`config.mk`:
```
export PLATFORM = ihp-sg13g2
export DESIGN_NAME = imm_gen_pipe
export DESIGN_NICKNAME = d
export VERILOG_FILES = /design/src/rtl/imm_gen_pkg.sv /design/src/rtl/imm_gen_core.sv /design/src/rtl/imm_gen_pipe.sv
export SDC_FILE = /design/constraint.sdc
export NUM_CORES = 1
export LEC_CHECK = 0
export ABC_AREA = 1
export BUFFER_PORTS_ARGS = -buffer_cell sg13g2_buf_2
export CORE_MARGIN = 25
export CORE_UTILIZATION = 55
export DETAILED_ROUTE_END_ITERATION = 10
export PLACE_DENSITY = 0.85
export REMOVE_ABC_BUFFERS = 1
export SYNTH_ARGS = -nofsm -noshare
export SYNTH_HDL_FRONTEND = slang
export SYNTH_HIERARCHICAL = 1
export SYNTH_SLANG_ARGS = --single-unit
export TNS_END_PERCENT = 100
```
`constraint.sdc`:
```
create_clock -name clk -period 2.3 [get_ports clk]
set_input_delay 0.23 -clock clk [delete_from_list [all_inputs] [get_ports clk]]
set_output_delay 0.23 -clock clk [all_outputs]
set_load 0.01 [all_outputs]
```
`src/rtl/imm_gen_pkg.sv`:
```
// imm_gen_pkg: shared types and helpers for the RISC-V immediate generator.
//   imm_fmt_e      : 3-bit instruction format code (R,I,S,B,U,J,Z,X)
//   OP_*           : major opcode encodings (instr[6:0])
//   imm_fmt_decode : opcode/funct3 -> format code
package imm_gen_pkg;

  typedef enum logic [2:0] {
    FMT_R = 3'd0,
    FMT_I = 3'd1,
    FMT_S = 3'd2,
    FMT_B = 3'd3,
    FMT_U = 3'd4,
    FMT_J = 3'd5,
    FMT_Z = 3'd6,
    FMT_X = 3'd7
  } imm_fmt_e;

  localparam logic [6:0] OP_IMM    = 7'b0010011;
  localparam logic [6:0] OP_LOAD   = 7'b0000011;
  localparam logic [6:0] OP_JALR   = 7'b1100111;
  localparam logic [6:0] OP_IMM32  = 7'b0011011;
  localparam logic [6:0] OP_STORE  = 7'b0100011;
  localparam logic [6:0] OP_BRANCH = 7'b1100011;
  localparam logic [6:0] OP_LUI    = 7'b0110111;
  localparam logic [6:0] OP_AUIPC  = 7'b0010111;
  localparam logic [6:0] OP_JAL    = 7'b1101111;
  localparam logic [6:0] OP_SYSTEM = 7'b1110011;
  localparam logic [6:0] OP_REG    = 7'b0110011;
  localparam logic [6:0] OP_REG32  = 7'b0111011;

  // SYSTEM splits on funct3[2]: immediate-operand CSR ops carry a 5-bit zimm.
  function automatic imm_fmt_e imm_fmt_decode(input logic [6:0] opcode,
                                               input logic [2:0] funct3);
    imm_fmt_e fmt;
    case (opcode)
      OP_IMM, OP_LOAD, OP_JALR, OP_IMM32: fmt = FMT_I;
      OP_STORE:                           fmt = FMT_S;
      OP_BRANCH:                          fmt = FMT_B;
      OP_LUI, OP_AUIPC:                   fmt = FMT_U;
      OP_JAL:                             fmt = FMT_J;
      OP_SYSTEM: fmt = ((funct3 & 3'b100) != 3'b000) ? FMT_Z : FMT_I;
      OP_REG, OP_REG32:                   fmt = FMT_R;
      default:                            fmt = FMT_X;
    endcase
    return fmt;
  endfunction

endpackage

```
`src/rtl/imm_gen_core.sv`:
```
// imm_gen_core: combinational immediate extraction.
// Optional feature macro: IMM_ILLEGAL_EN (adds illegal_o).
//   instr_i   [31:0]     raw 32-bit instruction
//   imm_o     [XLEN-1:0] reassembled, sign/zero-extended immediate
//   fmt_o     [2:0]      format code
//   illegal_o            unknown format or non-32-bit encoding (IMM_ILLEGAL_EN only)
module imm_gen_core
  import imm_gen_pkg::*;
#(
  parameter int unsigned XLEN = 32
) (
  input  logic [31:0]     instr_i,
  output logic [XLEN-1:0] imm_o,
  output imm_fmt_e        fmt_o
`ifdef IMM_ILLEGAL_EN
  ,
  output logic            illegal_o
`endif
);

  always_comb begin
    fmt_o = imm_fmt_decode(instr_i[6:0], instr_i[14:12]);
    imm_o = '0;
    case (fmt_o)
      // CSR address in SYSTEM-I is an unsigned field, not an offset.
      FMT_I: imm_o = (instr_i[6:0] == OP_SYSTEM) ? XLEN'(instr_i[31:20])
                                                 : XLEN'($signed(instr_i[31:20]));
      FMT_S: imm_o = XLEN'($signed({instr_i[31:25], instr_i[11:7]}));
      FMT_B: imm_o = XLEN'($signed({instr_i[31], instr_i[7], instr_i[30:25],
                                    instr_i[11:8], 1'b0}));
      FMT_U: imm_o = XLEN'($signed({instr_i[31:12], 12'b0}));
      FMT_J: imm_o = XLEN'($signed({instr_i[31], instr_i[19:12], instr_i[20],
                                    instr_i[30:21], 1'b0}));
      FMT_Z: imm_o = XLEN'(instr_i[19:15]);
      default: imm_o = '0;
    endcase
  end

`ifdef IMM_ILLEGAL_EN
  assign illegal_o = (fmt_o == FMT_X) || (instr_i[1:0] != 2'b11);
`endif

endmodule

```
`src/rtl/imm_gen_pipe.sv`:
```
// imm_gen_pipe: registered immediate generator with valid/ready handshake
// and a 2-entry skid buffer (main output register + one skid register).
// Optional feature macro: IMM_ILLEGAL_EN (adds out_illegal).
//   clk, rst     clock (rising edge), asynchronous active-high reset
//   in_valid/in_ready/in_instr        upstream handshake + instruction
//   out_valid/out_ready               downstream handshake
//   out_imm [XLEN-1:0], out_fmt [2:0] extended immediate and format code
//   out_illegal                       illegal flag (IMM_ILLEGAL_EN only)
module imm_gen_pipe
  import imm_gen_pkg::*;
#(
  parameter int unsigned XLEN = 32,
  parameter int unsigned ILEN = 32
) (
  input  logic            clk,
  input  logic            rst,
  input  logic            in_valid,
  output logic            in_ready,
  input  logic [ILEN-1:0] in_instr,
  output logic            out_valid,
  input  logic            out_ready,
  output logic [XLEN-1:0] out_imm,
  output logic [2:0]      out_fmt
`ifdef IMM_ILLEGAL_EN
  ,
  output logic            out_illegal
`endif
);

  logic [XLEN-1:0] core_imm;
  imm_fmt_e        core_fmt;

  logic            main_valid_q, main_valid_d;
  logic [XLEN-1:0] main_imm_q,   main_imm_d;
  imm_fmt_e        main_fmt_q,   main_fmt_d;
  logic            skid_valid_q, skid_valid_d;
  logic [XLEN-1:0] skid_imm_q,   skid_imm_d;
  imm_fmt_e        skid_fmt_q,   skid_fmt_d;
`ifdef IMM_ILLEGAL_EN
  logic            core_ill;
  logic            main_ill_q, main_ill_d;
  logic            skid_ill_q, skid_ill_d;
`endif

  logic accept;

  imm_gen_core #(.XLEN(XLEN)) u_core (
    .instr_i   (in_instr),
    .imm_o     (core_imm),
    .fmt_o     (core_fmt)
`ifdef IMM_ILLEGAL_EN
    ,
    .illegal_o (core_ill)
`endif
  );

  // in_ready depends only on registered skid occupancy.
  assign in_ready = ~skid_valid_q;
  assign accept   = in_valid & in_ready;

  always_comb begin
    main_valid_d = main_valid_q;
    main_imm_d   = main_imm_q;
    main_fmt_d   = main_fmt_q;
    skid_valid_d = skid_valid_q;
    skid_imm_d   = skid_imm_q;
    skid_fmt_d   = skid_fmt_q;
`ifdef IMM_ILLEGAL_EN
    main_ill_d   = main_ill_q;
    skid_ill_d   = skid_ill_q;
`endif
    if (!main_valid_q || out_ready) begin
      // Main is free this edge; a full skid always has priority and
      // blocks new acceptance (in_ready=0) so ordering is kept.
      if (skid_valid_q) begin
        main_valid_d = 1'b1;
        main_imm_d   = skid_imm_q;
        main_fmt_d   = skid_fmt_q;
        skid_valid_d = 1'b0;
`ifdef IMM_ILLEGAL_EN
        main_ill_d   = skid_ill_q;
`endif
      end else if (accept) begin
        main_valid_d = 1'b1;
        main_imm_d   = core_imm;
        main_fmt_d   = core_fmt;
`ifdef IMM_ILLEGAL_EN
        main_ill_d   = core_ill;
`endif
      end else begin
        main_valid_d = 1'b0;
      end
    end else if (accept) begin
      skid_valid_d = 1'b1;
      skid_imm_d   = core_imm;
      skid_fmt_d   = core_fmt;
`ifdef IMM_ILLEGAL_EN
      skid_ill_d   = core_ill;
`endif
    end
  end

  always_ff @(posedge clk or posedge rst) begin
    if (rst) begin
      main_valid_q <= 1'b0;
      main_imm_q   <= '0;
      main_fmt_q   <= FMT_R;
      skid_valid_q <= 1'b0;
      skid_imm_q   <= '0;
      skid_fmt_q   <= FMT_R;
`ifdef IMM_ILLEGAL_EN
      main_ill_q   <= 1'b0;
      skid_ill_q   <= 1'b0;
`endif
    end else begin
      main_valid_q <= main_valid_d;
      main_imm_q   <= main_imm_d;
      main_fmt_q   <= main_fmt_d;
      skid_valid_q <= skid_valid_d;
      skid_imm_q   <= skid_imm_d;
      skid_fmt_q   <= skid_fmt_d;
`ifdef IMM_ILLEGAL_EN
      main_ill_q   <= main_ill_d;
      skid_ill_q   <= skid_ill_d;
`endif
    end
  end

  assign out_valid = main_valid_q;
  assign out_imm   = main_imm_q;
  assign out_fmt   = main_fmt_q;
`ifdef IMM_ILLEGAL_EN
  assign out_illegal = main_ill_q;
`endif

endmodule

```
### Yosys cells after proc, flatten, opt, wreduce, memory -nomap -nowiden

Index checks and enable logic that the tools add are counted.

* bits in registers: 72
* word-level logic and storage cells: 48
* input port bits: 36
* output and inout port bits: 37

* equality and inequality tests: 18
* reductions and logical operators: 9
* multiplexer cells: 12
* bitwise logic cells: 3

Operators by type and width (count)
* case mux 32 bit (6 select lines): 1
* two-way mux 32 bit: 3
* equality test 7 x 6 -> 1 bit, second input constant: 4
* equality test 7 bit, second input constant: 4
* equality test 7 x 5 -> 1 bit, second input constant: 3
* case mux 3 bit (7 select lines): 1
* equality test 3 bit, second input constant: 3
* two-way mux 3 bit: 3
* equality test 7 x 2 -> 1 bit, second input constant: 1
* equality test 3 x 2 -> 1 bit, second input constant: 2
* two-way mux 1 bit: 4
* AND reduction 2 bit: 2
* nonzero test 2 bit: 2
* OR reduction 2 bit: 2
* OR reduction 4 bit: 1
* equality test 3 x 1 -> 1 bit, second input constant: 1
* inverter 1 bit: 2
* AND 1 bit: 1
* logical NOT 1 bit: 1
* logical OR 1 bit: 1

### Logic depth before layout (Yosys ltp)

Gate-level depths: netlist of the first run.

* depth in word-level cells: 7
* gate-level depth with buffers: 13
* depth with buffers taken out: 13

### Cells and area by module

The synthesis of the first run kept the hierarchy.

By module, submodules not included
* imm_gen_pipe: times used 1, seq. area each 3527.2 um^2, area each 6595.3 um^2, cells an instance 426
* imm_gen_core: times used 1, seq. area each 0.0 um^2, area each 988.7 um^2, cells an instance 117

### Least setup slack after synthesis of the first run

No wires, ideal clock.

* path type: input -> register
* start point: in in_instr[0]
* end point: reg main_imm_q[20] (netlist: out_imm[20])
* buffers on the path: 1
* setup time: 116 ps
* required time: 2184 ps
* data arrival time: 1127 ps
* stages: 13
* setup slack: 1057 ps
* cells stage by stage: nand2_2 nor3_2 nand2_2 nor2_2 nand2_2 inv_2 o21ai_1 buf_4 nand3_1 nand2_1 nand2_1 nand2_2 nand2_1

* longest elaborated chain between the ends: 7
* elaborated cells on any way between the ends: 26
* those cells by class: 18 x eq/ne; 5 x mux; 3 x reduce/logical

RTL lines
* start: declaration: RTL line imm_gen_pipe.sv:19 `input logic [ILEN-1:0] in_instr,`
* equality test 7 x 5 -> 1 bit, or another cell as far along: RTL line imm_gen_pkg.sv:35 `case (opcode)`
* OR reduction 4 bit or OR reduction 2 bit (tied branches): RTL line imm_gen_pkg.sv:35
* case mux 3 bit (7 select lines): RTL line imm_gen_pkg.sv:35
* equality test 3 bit, or another cell as far along: RTL line imm_gen_core.sv:24 `case (fmt_o)`
* case mux 32 bit (6 select lines) *: RTL line imm_gen_core.sv:24
* net core_imm[20]: RTL line imm_gen_pipe.sv:30 `logic [XLEN-1:0] core_imm;`
* two-way mux 32 bit *: RTL line imm_gen_pipe.sv:83 `end else if (accept) begin`
* two-way mux 32 bit *: RTL line imm_gen_pipe.sv:75 `if (skid_valid_q) begin`
* end signal: assignment: RTL line imm_gen_pipe.sv:117 `main_imm_q <= main_imm_d;`
* end: declaration: RTL line imm_gen_pipe.sv:34 `logic [XLEN-1:0] main_imm_q, main_imm_d;`

The timed path passes the listed nets; every way through them passes the cells marked *. The select of a mux whose other input is x is not followed.
A chain may end at the register's enable or synchronous reset.

### Worst setup path in the final report of the first run

* start point: reg skid_valid_q
* end point: out in_ready

* longest elaborated chain between the ends: 1

RTL lines
* start: declaration: RTL line imm_gen_pipe.sv:36 `logic skid_valid_q, skid_valid_d;`
* start signal: assignment: RTL line imm_gen_pipe.sv:119 `skid_valid_q <= skid_valid_d;`
* inverter 1 bit: RTL line imm_gen_pipe.sv:58 `assign in_ready = ~skid_valid_q;`
* end: declaration: RTL line imm_gen_pipe.sv:18 `output logic in_ready,`

No other way between the ends.

==> results of run 1 <==
[worst max path at each step]
stage                     slack, ns              to  depth (start not counted)
after floorplan                0.47  skid_imm_q[10]                          4
after global placement         0.74     out_imm[16]                         12
after detailed placement       0.63     out_imm[30]                         12
after CTS                      0.66        in_ready                          6
after global routing           0.53        in_ready                          6
final                          0.65        in_ready                          6
[final cells by class]
type | instances | area share
multi-input cells | 427 | 0.411
inverters | 16 | 0.0114
clock inverters | 8 | 0.00505
repair buffers | 122 | 0.118
clock buffers | 17 | 0.0454
flip-flops and latches | 72 | 0.409
[report_power, final]
group	internal, mW	switching [mW]
sequential	1.79	0.0291
combinational	0.0952	0.175
clock	0.534	0.351
[worst reg2reg max path, stage delays in order (launching register included)]
cell      delay, ns
dfrbpq_1       0.25
buf_1          0.19
nor2_2         0.09
nor2_2         0.14
buf_1          0.23
buf_1          0.29
nand2_2        0.10
nand2_1        0.05
[state kept, by name, indices dropped and copies added, names as in the netlist]
name          flops
skid_fmt_q        3
out_imm          32
out_valid         1
skid_imm_q       32
skid_valid_q      1
out_fmt           3
[per-layer routing]
layer | global-route usage | routed length (microns) | vias to the layer above
Metal1 | - | - | 1990
Metal5 | 0 | 21 | -
Metal4 | 0.00191 | 732 | 2
Metal2 | 0.194 | 8040 | 1743
Metal3 | 0.119 | 7070 | 136
[cells by family after synthesis]
group           count (synthesis)  share of synthesized area
flops                          72                      0.465
simple gates                  421                      0.460
buf+inv                        44                     0.0670
compound gates                  6                    0.00835
[cell usage in the layout (no fill, tap or decap)]
cell | netlist | final
o21ai_1 | 1 | 1
nor3_1 | 3 | 3
dfrbpq_1 | 72 | 72
nor2b_1 | 7 | 7
nand3_1 | 63 | 63
a22oi_1 | 5 | 5
nor2_2 | 5 | 5
nand2_1 | 261 | 261
inv_1 | 12 | 20
buf_1 | 10 | 49
and2_1 | 1 | 1
nor4_1 | 1 | 1
inv_4 | 1 | 1
buf_8 | 8 | 16
nand3b_1 | 2 | 2
nor2_1 | 6 | 6
inv_2 | 3 | 3
nor3_2 | 1 | 1
nand2b_1 | 2 | 2
nand4_1 | 2 | 2
nand2_2 | 67 | 67
buf_4 | 4 | 1
buf_2 | 5 | 73
[per-stage QoR]
stage               utilization  cell area, sq um
detailed placement        0.619              8190
floorplan                     -              7170
CTS                       0.652              8630
global placement          0.619              8190
global route              0.652              8630
finish                    0.652              8630
==> impl_metrics.yaml, run 1 <==
detailed_routing:
  firstDrtPassIters: 4
  drtIter0Drc: 291
  wirelength_microns: 15900
  via_per_inst: 5.85
  route.vias.total: 3871
  antenna_left: 0
  post-route-drc-count: 0
  route.detailed.wl_per_inst_microns: 24.0
synthesis:
  yosysWarnings: 4
  ys_types: 24
  synth_common_cells: "261 x nand2_1, 72 x dfrbpq_1, 67 x nand2_2"
  synth_cells: 543
  yosysSeqAreaShare: 0.465
  synth_top_area_frac: 0.465
  syn-mean-instance-area_sq_um: 14.0
  synth_top_area_cell: "dfrbpq_1"
  synthTopCellsByArea: "dfrbpq_1 47%, nand2_1 25%, nand2_2 9.6%"
  synth_most_common_cell: "nand2_1"
  synth_top_flop_cell: "dfrbpq_1"
  ys_ff_latch: 72
  netlist_area_sq_mm: 0.00758
worst_setup_path:
  cp_max_fo: 8
  worstPathArrival_ns: 1.42
  worstSetupStartpoint: "skid_valid_q"
  cpMaxStageDelayCell: "dfrbpq_1"
  reg2reg_slack_ns: 0.84
  crit_required_ns: 2.07
  r2r_start: "skid_valid_q"
  r2r_cells: 7
  path_class: "register to output pin"
  start_kind: "register"
  crit_path_cell_trace: "buf_1 > inv_4 > buf_1 > buf_1 > buf_1 > buf_2"
  path_common_cell: "buf_1"
  cp_num_buf_inv: 6
  critPathTopFamily: "buffers and inverters"
  r2r-end: "out_imm[0]"
  cpPeakStageDelay_ns: 0.23
  endpoint_kind: "output pin"
clocking:
  post-cts-setup-buffers: 0
  hold_buffers: 0
  cts_buffer_depth: 2
  htree_levels: 4
  cts_buffers: 17
  cts_resized: 0
  cts_root_buf: "buf_4"
  clock-sinks: 72
  cts_tree: "built"
  path_clk_slew_ns: 0.03
  worstSkewPairLatency_ns: 0.33
grt:
  grt_usage: 0.0768
  antenna_found_initial: 0
  grt_pass1_wl_microns: 25000
  first_global_vias: 3915
  globalRoute.totalOverflow: 0
  grt_start_max_net_pins: 17
run_status:
  violations: "fanout limit"
  outcome: "finished, violations left"
timing:
  slew-limit-headroom: 0.884
  setup_ws_ns: 0.654
  worst_pin_slew_ns: 0.291
  clock_skew_ns: 0.00472
  rsz0062_at_grt: "false"
  fanout_violations: 1
  fmax_mhz: 607
  slew_viol_final: 0
  setup_viol: 0
  period_minus_slack_ns: 1.65
  period_share: 0.716
  fin_hold_ws_ns: 0.110
  hold_viol: 0
  fin_tns_setup_ns: 0
worst_hold_path:
  hold_depth: 3
  hold_class: "input pin to register"
  min_to: "out_valid"
  hp-start: "in_valid"
placement:
  dp_slack_ns: 0.625
  hpwl_microns: 12100
  place_inst: 637
  gp_congestion: 0.555
  port_buffers: 72
finish:
  multi_input_comb_area_sq_mm: 0.00355
  register_area_sq_mm: 0.00353
  layout-drive-gt1-share: 0.252
  insertedDiodeCount: 0
  nNetsFinal: 692
  instances_no_fill: 662
  num-fill-cells: 705
  syn2layout_area_growth_pct: 13.8
floorplanning:
  die_h_microns: 167
  fp.dieArea_sq_mm: 0.0280
  row_count: 30
  pin_count: 73
  initial_utilization: 0.573
  core_sq_mm: 0.0132
  fp.dieW_microns: 167
  nWellTaps: 0
power:
  leakage_nw: 333
  p_per_area_mw_per_mm2: 345
  finalPower_mw: 2.97
  vdd.ir_drop.worst_mv: 6.13
job:
  drv_cap: 0
(Power assumes the default switching activity.)
==> inputs of run 2 (changes only) <==
- ABC_AREA: 1 -> 0
- PLACE_DENSITY: 0.85 -> 0.86
- clock period: 2.3 -> 1.6 ns (I/O delays scaled with it)
==> run 2 against run 1 <==
- the run still ends with fanout limit unresolved
- global-route usage is 0.61 points lower
- via count shrank 28%
- non-clock buffer count fell by 10
- critical path type is now input pin to register
- highest routed layer is now Metal4
==> impl_metrics.yaml, run 2 <==
floorplanning:
  core_sq_mm: 0.0122
  nWellTaps: 0
  row_count: 29
  fp.dieW_microns: 161
  pin_count: 73
  initial_utilization: 0.562
  die_h_microns: 161
  fp.dieArea_sq_mm: 0.0261
worst_setup_path:
  r2r-end: "skid_imm_q[2]"
  cpPeakStageDelay_ns: 0.23
  path_class: "input pin to register"
  r2r_start: "out_valid"
  r2r_cells: 5
  endpoint_kind: "register"
  start_kind: "input pin"
  worstPathArrival_ns: 1.51
  crit_required_ns: 1.81
  reg2reg_slack_ns: 0.38
  critPathTopFamily: "compound AO/OA/AOI/OAI gates"
  cp_max_fo: 8
  path_common_cell: "mux2_1"
  crit_path_cell_trace: "buf_2 > nand3b_1 > o21ai_1 > nand4_1 > a21oi_2 > buf_1 > a21o_1 > mux2_1 > mux2_1"
  cpMaxStageDelayCell: "nand4_1"
  cp_num_buf_inv: 2
power:
  leakage_nw: 322
  finalPower_mw: 4.22
  switching_power_mw: 0.700
  swShare: 0.166
  clock_power_share: 0.299
  p_seq_frac: 0.608
  p_int_mw: 3.52
  vdd.ir_drop.worst_mv: 5.32
  p_per_area_mw_per_mm2: 531
  comb_power_share: 0.094
clocking:
  worstSkewPairLatency_ns: 0.33
  post-cts-setup-buffers: 0
  clock-sinks: 72
  cts_resized: 0
  path_clk_slew_ns: 0.03
  hold_buffers: 0
  cts_buffer_depth: 2
  cts_root_buf: "buf_4"
  cts_tree: "built"
  htree_levels: 4
  cts_buffers: 17
detailed_routing:
  dr_wl_metal4_microns: 478
  drtIter0Drc: 224
  route.vias.total: 2771
  route.detailed.wl_per_inst_microns: 31.8
  firstDrtPassIters: 4
  post-route-drc-count: 0
  routed.top_layer: "Metal4"
  wl_metal3_microns: 5530
  antenna_left: 0
  wirelength_microns: 13500
  via_per_inst: 6.54
  metal2_length_microns: 7460
synthesis:
  synth_top_flop_cell: "dfrbpq_1"
  ys_types: 29
  synth_common_cells: "105 x mux2_1, 72 x dfrbpq_1, 20 x a21o_1"
  yosysSeqAreaShare: 0.516
  synthTopCellsByArea: "dfrbpq_1 52%, mux2_1 28%, a21o_1 3.7%"
  synth_top_area_cell: "dfrbpq_1"
  yosysWarnings: 4
  syn-mean-instance-area_sq_um: 22.3
  synth_top_area_frac: 0.516
  synth_cells: 306
  ys_ff_latch: 72
  synth_most_common_cell: "mux2_1"
  netlist_area_sq_mm: 0.00683
timing:
  period_share: 0.812
  period_minus_slack_ns: 1.30
  slew_viol_final: 0
  fmax_mhz: 769
  rsz0062_at_grt: "false"
  slew-limit-headroom: 0.867
  worst_pin_slew_ns: 0.333
  clock_skew_ns: 0.00556
  hold_viol: 0
  setup_ws_ns: 0.300
  setup_viol: 0
  fanout_violations: 1
finish:
  final_util: 0.654
  layout-drive-gt1-share: 0.238
  num-fill-cells: 563
  final_common_cell: "mux2_1"
  fin_area_sq_mm: 0.00794
  nNetsFinal: 454
  insertedDiodeCount: 0
  instances_no_fill: 424
  layout_common_cells: "105 x mux2_1, 75 x buf_2, 72 x dfrbpq_1"
  syn2layout_area_growth_pct: 16.3
grt:
  grt_start_max_net_pins: 17
  antenna_found_initial: 0
  grt_pass1_wl_microns: 20400
  grt_usage: 0.0707
  first_global_vias: 2925
  globalRoute.totalOverflow: 0
placement:
  place_inst: 399
  gp_congestion: 0.496
  dp_slack_ns: -0.0160
  place_area_sq_mm: 0.00751
  hpwl_microns: 10500
  port_buffers: 72
run_status:
  outcome: "finished, violations left"
  violations: "fanout limit"
worst_hold_path:
  hold_depth: 3
  hold_class: "input pin to register"
  hp-start: "in_valid"
  min_to: "out_valid"
job:
  drv_cap: 0
## run 2: cell types whose count changed in the layout (fill, tap and decap cells not counted), moves of 13 or more
| cell | previous run | this run |
|---|---|---|
| a21o_1 | 0 | 20 |
| buf_1 | 49 | 33 |
| mux2_1 | 0 | 105 |
| nand2_1 | 261 | 4 |
| nand2_2 | 67 | 0 |
| nand3_1 | 63 | 1 |
| o21ai_1 | 1 | 14 |
## run 2: worst reg2reg max path: stages (launching register included)
cell and delay [ns]:
dfrbpq_1 0.20, nor2b_2 0.12, nand3_1 0.24, buf_4 0.18, buf_1 0.19, mux2_1 0.18
## run 2: worst max path at each step
stage | from | end | slack [ns] | cells after the start
global placement | in_instr[3] | out_imm[26] | 0.11 | 9
finish | in_instr[4] | out_imm[27] | 0.30 | 9
floorplan | skid_valid_q | out_fmt[0] | -0.81 | 3
global route | in_instr[4] | out_imm[27] | 0.22 | 10
detailed placement | in_instr[4] | out_imm[27] | -0.02 | 9
CTS | in_instr[4] | out_imm[27] | 0.32 | 9
## run 2: metal layers
| layer | GRT usage | vias to the layer above |
|---|---|---|
| Metal1 | - | 1381 |
| Metal2 | 0.188 | 1303 |
| Metal3 | 0.102 | 87 |
| Metal4 | 0.00347 | 0 |
| Metal5 | 0 | - |
## run 2: cell families after synthesis
group                     after synthesis  share of synthesized area
xor gates and xnor gates                1                    0.00212
muxes                                 105                      0.279
DFF                                    72                      0.516
and+or+nand+nor                        51                     0.0693
AOI/OAI and AO/OA                      47                     0.0789
buffers and inverters                  30                     0.0545
## run 2: power by group through the flow
stage,Sequential (mW),Clock [mW],Combinational [mW]
2_1_floorplan,2.60,0,0.247
3_3_place_gp,2.58,0,0.385
6_report,2.56,1.26,0.395
3_5_place_dp,2.59,0,0.393
5_1_grt,2.57,1.34,0.425
4_1_cts,2.56,1.27,0.398
## run 2: layout make-up
type | count | area (sq um) | area share
clock buffer | 17 | 392 | 0.0493
clock inverter | 8 | 43.5 | 0.00548
inverter | 11 | 61.7 | 0.00777
multi-input combinational | 204 | 2930 | 0.369
sequential | 72 | 3530 | 0.444
timing repair buffer | 112 | 987 | 0.124
## run 2: per-stage QoR
stage               hold slack, ns  setup TNS, ns
floorplan                    0.271         -52.71
global placement             0.295              0
detailed placement           0.301        -0.0160
CTS                         0.0172              0
global route               0.00665              0
finish                      0.0181              0
==> inputs of run 3 (changes only) <==
- ABC_AREA: 0 -> 1
- CORE_UTILIZATION: 55 -> 52
- PLACE_DENSITY: 0.86 -> 0.84
- clock period: 1.6 -> 1.1 ns (I/O delays scaled with it)
==> run 3 against run 2 <==
- the flow still finishes with violations (fanout limit)
- total power rose by 49%
- cell count up 71%
- sequential power increased by 48%
- clock skew rose by 0.0022 ns
- clock power up 47%
- combinational power rose by 59%
- via count grew 44%
- sequential share of layout area down 6.3 points
- final area up 17%
- worst hold slack gained 0.063 ns
- critical endpoint is now out_imm[28]
==> impl_metrics.yaml, run 3 (synthesized netlist as in run 1, its figures left out) <==
finish:
  layout_common_cells: "261 x nand2_1, 93 x buf_2, 80 x buf_1"
  nNetsFinal: 754
  fin_area_sq_mm: 0.00926
  insertedDiodeCount: 0
  final_util: 0.659
  num-fill-cells: 750
  layout-drive-gt1-share: 0.273
  syn2layout_area_growth_pct: 22.2
  final_common_cell: "nand2_1"
run_status:
  outcome: "finished, violations left"
  violations: "fanout limit"
timing:
  worst_pin_slew_ns: 0.234
  clock_skew_ns: 0.00775
  fin_tns_setup_ns: 0
  fanout_violations: 1
  setup_ws_ns: 0.0450
  slew_viol_final: 0
  hold_viol: 0
  period_share: 0.959
  setup_viol: 0
  period_minus_slack_ns: 1.06
  slew-limit-headroom: 0.906
  fmax_mhz: 948
detailed_routing:
  firstDrtPassIters: 4
  via_per_inst: 5.50
  route.detailed.wl_per_inst_microns: 22.1
  post-route-drc-count: 0
  drtIter0Drc: 247
  dr_wl_metal4_microns: 559
  wirelength_microns: 16000
  antenna_left: 0
  route.vias.total: 3982
  routed.top_layer: "Metal5"
  wl_metal3_microns: 7090
  metal2_length_microns: 8350
power:
  vdd.ir_drop.worst_mv: 10.8
  clock_power_share: 0.295
  switching_power_mw: 1.17
  leakage_nw: 350
  p_per_area_mw_per_mm2: 679
  p_seq_frac: 0.605
  swShare: 0.186
  p_int_mw: 5.12
  comb_power_share: 0.100
floorplanning:
  nWellTaps: 0
  fp.dieW_microns: 171
  row_count: 31
  fp.dieArea_sq_mm: 0.0292
  die_h_microns: 171
  core_sq_mm: 0.0141
  pin_count: 73
  initial_utilization: 0.539
grt:
  globalRoute.totalOverflow: 0
  first_global_vias: 4125
  grt_pass1_wl_microns: 25700
  grt_start_max_net_pins: 17
  antenna_found_initial: 0
  grt_usage: 0.0772
placement:
  hpwl_microns: 12900
  gp_congestion: 0.553
  place_area_sq_mm: 0.00877
  dp_slack_ns: -0.254
  port_buffers: 72
worst_setup_path:
  worstPathArrival_ns: 1.27
  cp_max_fo: 6
  r2r_start: "out_valid"
  worstSetupStartpoint: "in_instr[0]"
  start_kind: "input pin"
  crit_required_ns: 1.32
  endpoint_kind: "register"
  path_class: "input pin to register"
clocking:
  path_clk_slew_ns: 0.03
  cts_buffer_depth: 2
  cts_tree: "built"
  cts_root_buf: "buf_4"
  worstSkewPairLatency_ns: 0.34
  clock-sinks: 72
  htree_levels: 4
  cts_buffers: 17
worst_hold_path:
  hold_class: "input pin to register"
  hp-start: "in_instr[24]"
job:
  drv_cap: 0
[run 3: timing repair]
item / 4_1_cts / 5_1_grt
hold buffers: 2 / 0
endpoints found under the hold margin: 2 / 0
setup buffers: 0 / 1
gates resized for setup: 0 / 6
endpoints found under the setup margin: 0 / 30
[run 3: worst max-delay path, stage by stage]
cell	delay, ns
buf_2	0.06
nand2_2	0.07
nor3_2	0.14
buf_2	0.12
nand2_2	0.06
nor2_2	0.08
nand2_2	0.07
inv_2	0.05
o21ai_1	0.11
buf_2	0.13
nand3_1	0.09
nand2_1	0.07
nand2_1	0.04
nand2_1	0.05
nand2_1	0.03
[run 3: power by group through the flow]
| stage | clock network, mW | logic [mW] | registers [mW] |
|---|---|---|---|
| floorplan | 0 | 0.272 | 3.86 |
| global placement | 0 | 0.607 | 3.83 |
| detailed placement | 0 | 0.625 | 3.84 |
| CTS | 1.89 | 0.634 | 3.80 |
| global route | 2.01 | 0.705 | 3.82 |
| finish | 1.85 | 0.630 | 3.80 |
[run 3: layer usage]
layer   track usage  vias up
Metal1            -     2113
Metal2        0.193     1766
Metal3        0.123      101
Metal4            0        2
Metal5            0        -
[run 3: path summary, 6_finish.rpt]
| check | end | slack, ns | depth (start not counted) |
|---|---|---|---|
| worst min-delay path | skid_imm_q[4] | 0.08 | 5 |
| max in group asynchronous | out_fmt[2] | 0.68 | 4 |
| worst max-delay path | out_imm[28] | 0.04 | 15 |
| worst min register to register | out_imm[28] | 0.29 | 2 |
| min in group asynchronous | out_imm[29] | 0.12 | 3 |
| worst max register to register | skid_fmt_q[2] | 0.13 | 6 |
[run 3: layout make-up]
class | count | area [sq um] | area share
clock inverters | 8 | 43.5 | 0.00470
inverters | 16 | 98.0 | 0.0106
flip-flops and latches | 72 | 3530 | 0.381
clock buffers | 17 | 392 | 0.0423
multi-input cells | 427 | 3560 | 0.384
repair buffers | 184 | 1640 | 0.177
[run 3: stage by stage]
step | hold slack (ns) | total power, mW | std cells
2_1_floorplan | 0.226 | 4.13 | 515
3_3_place_gp | 0.276 | 4.44 | 696
3_5_place_dp | 0.282 | 4.46 | 696
4_1_cts | 0.0610 | 6.33 | 723
5_1_grt | 0.0595 | 6.53 | 724
6_report | 0.0812 | 6.29 | 724
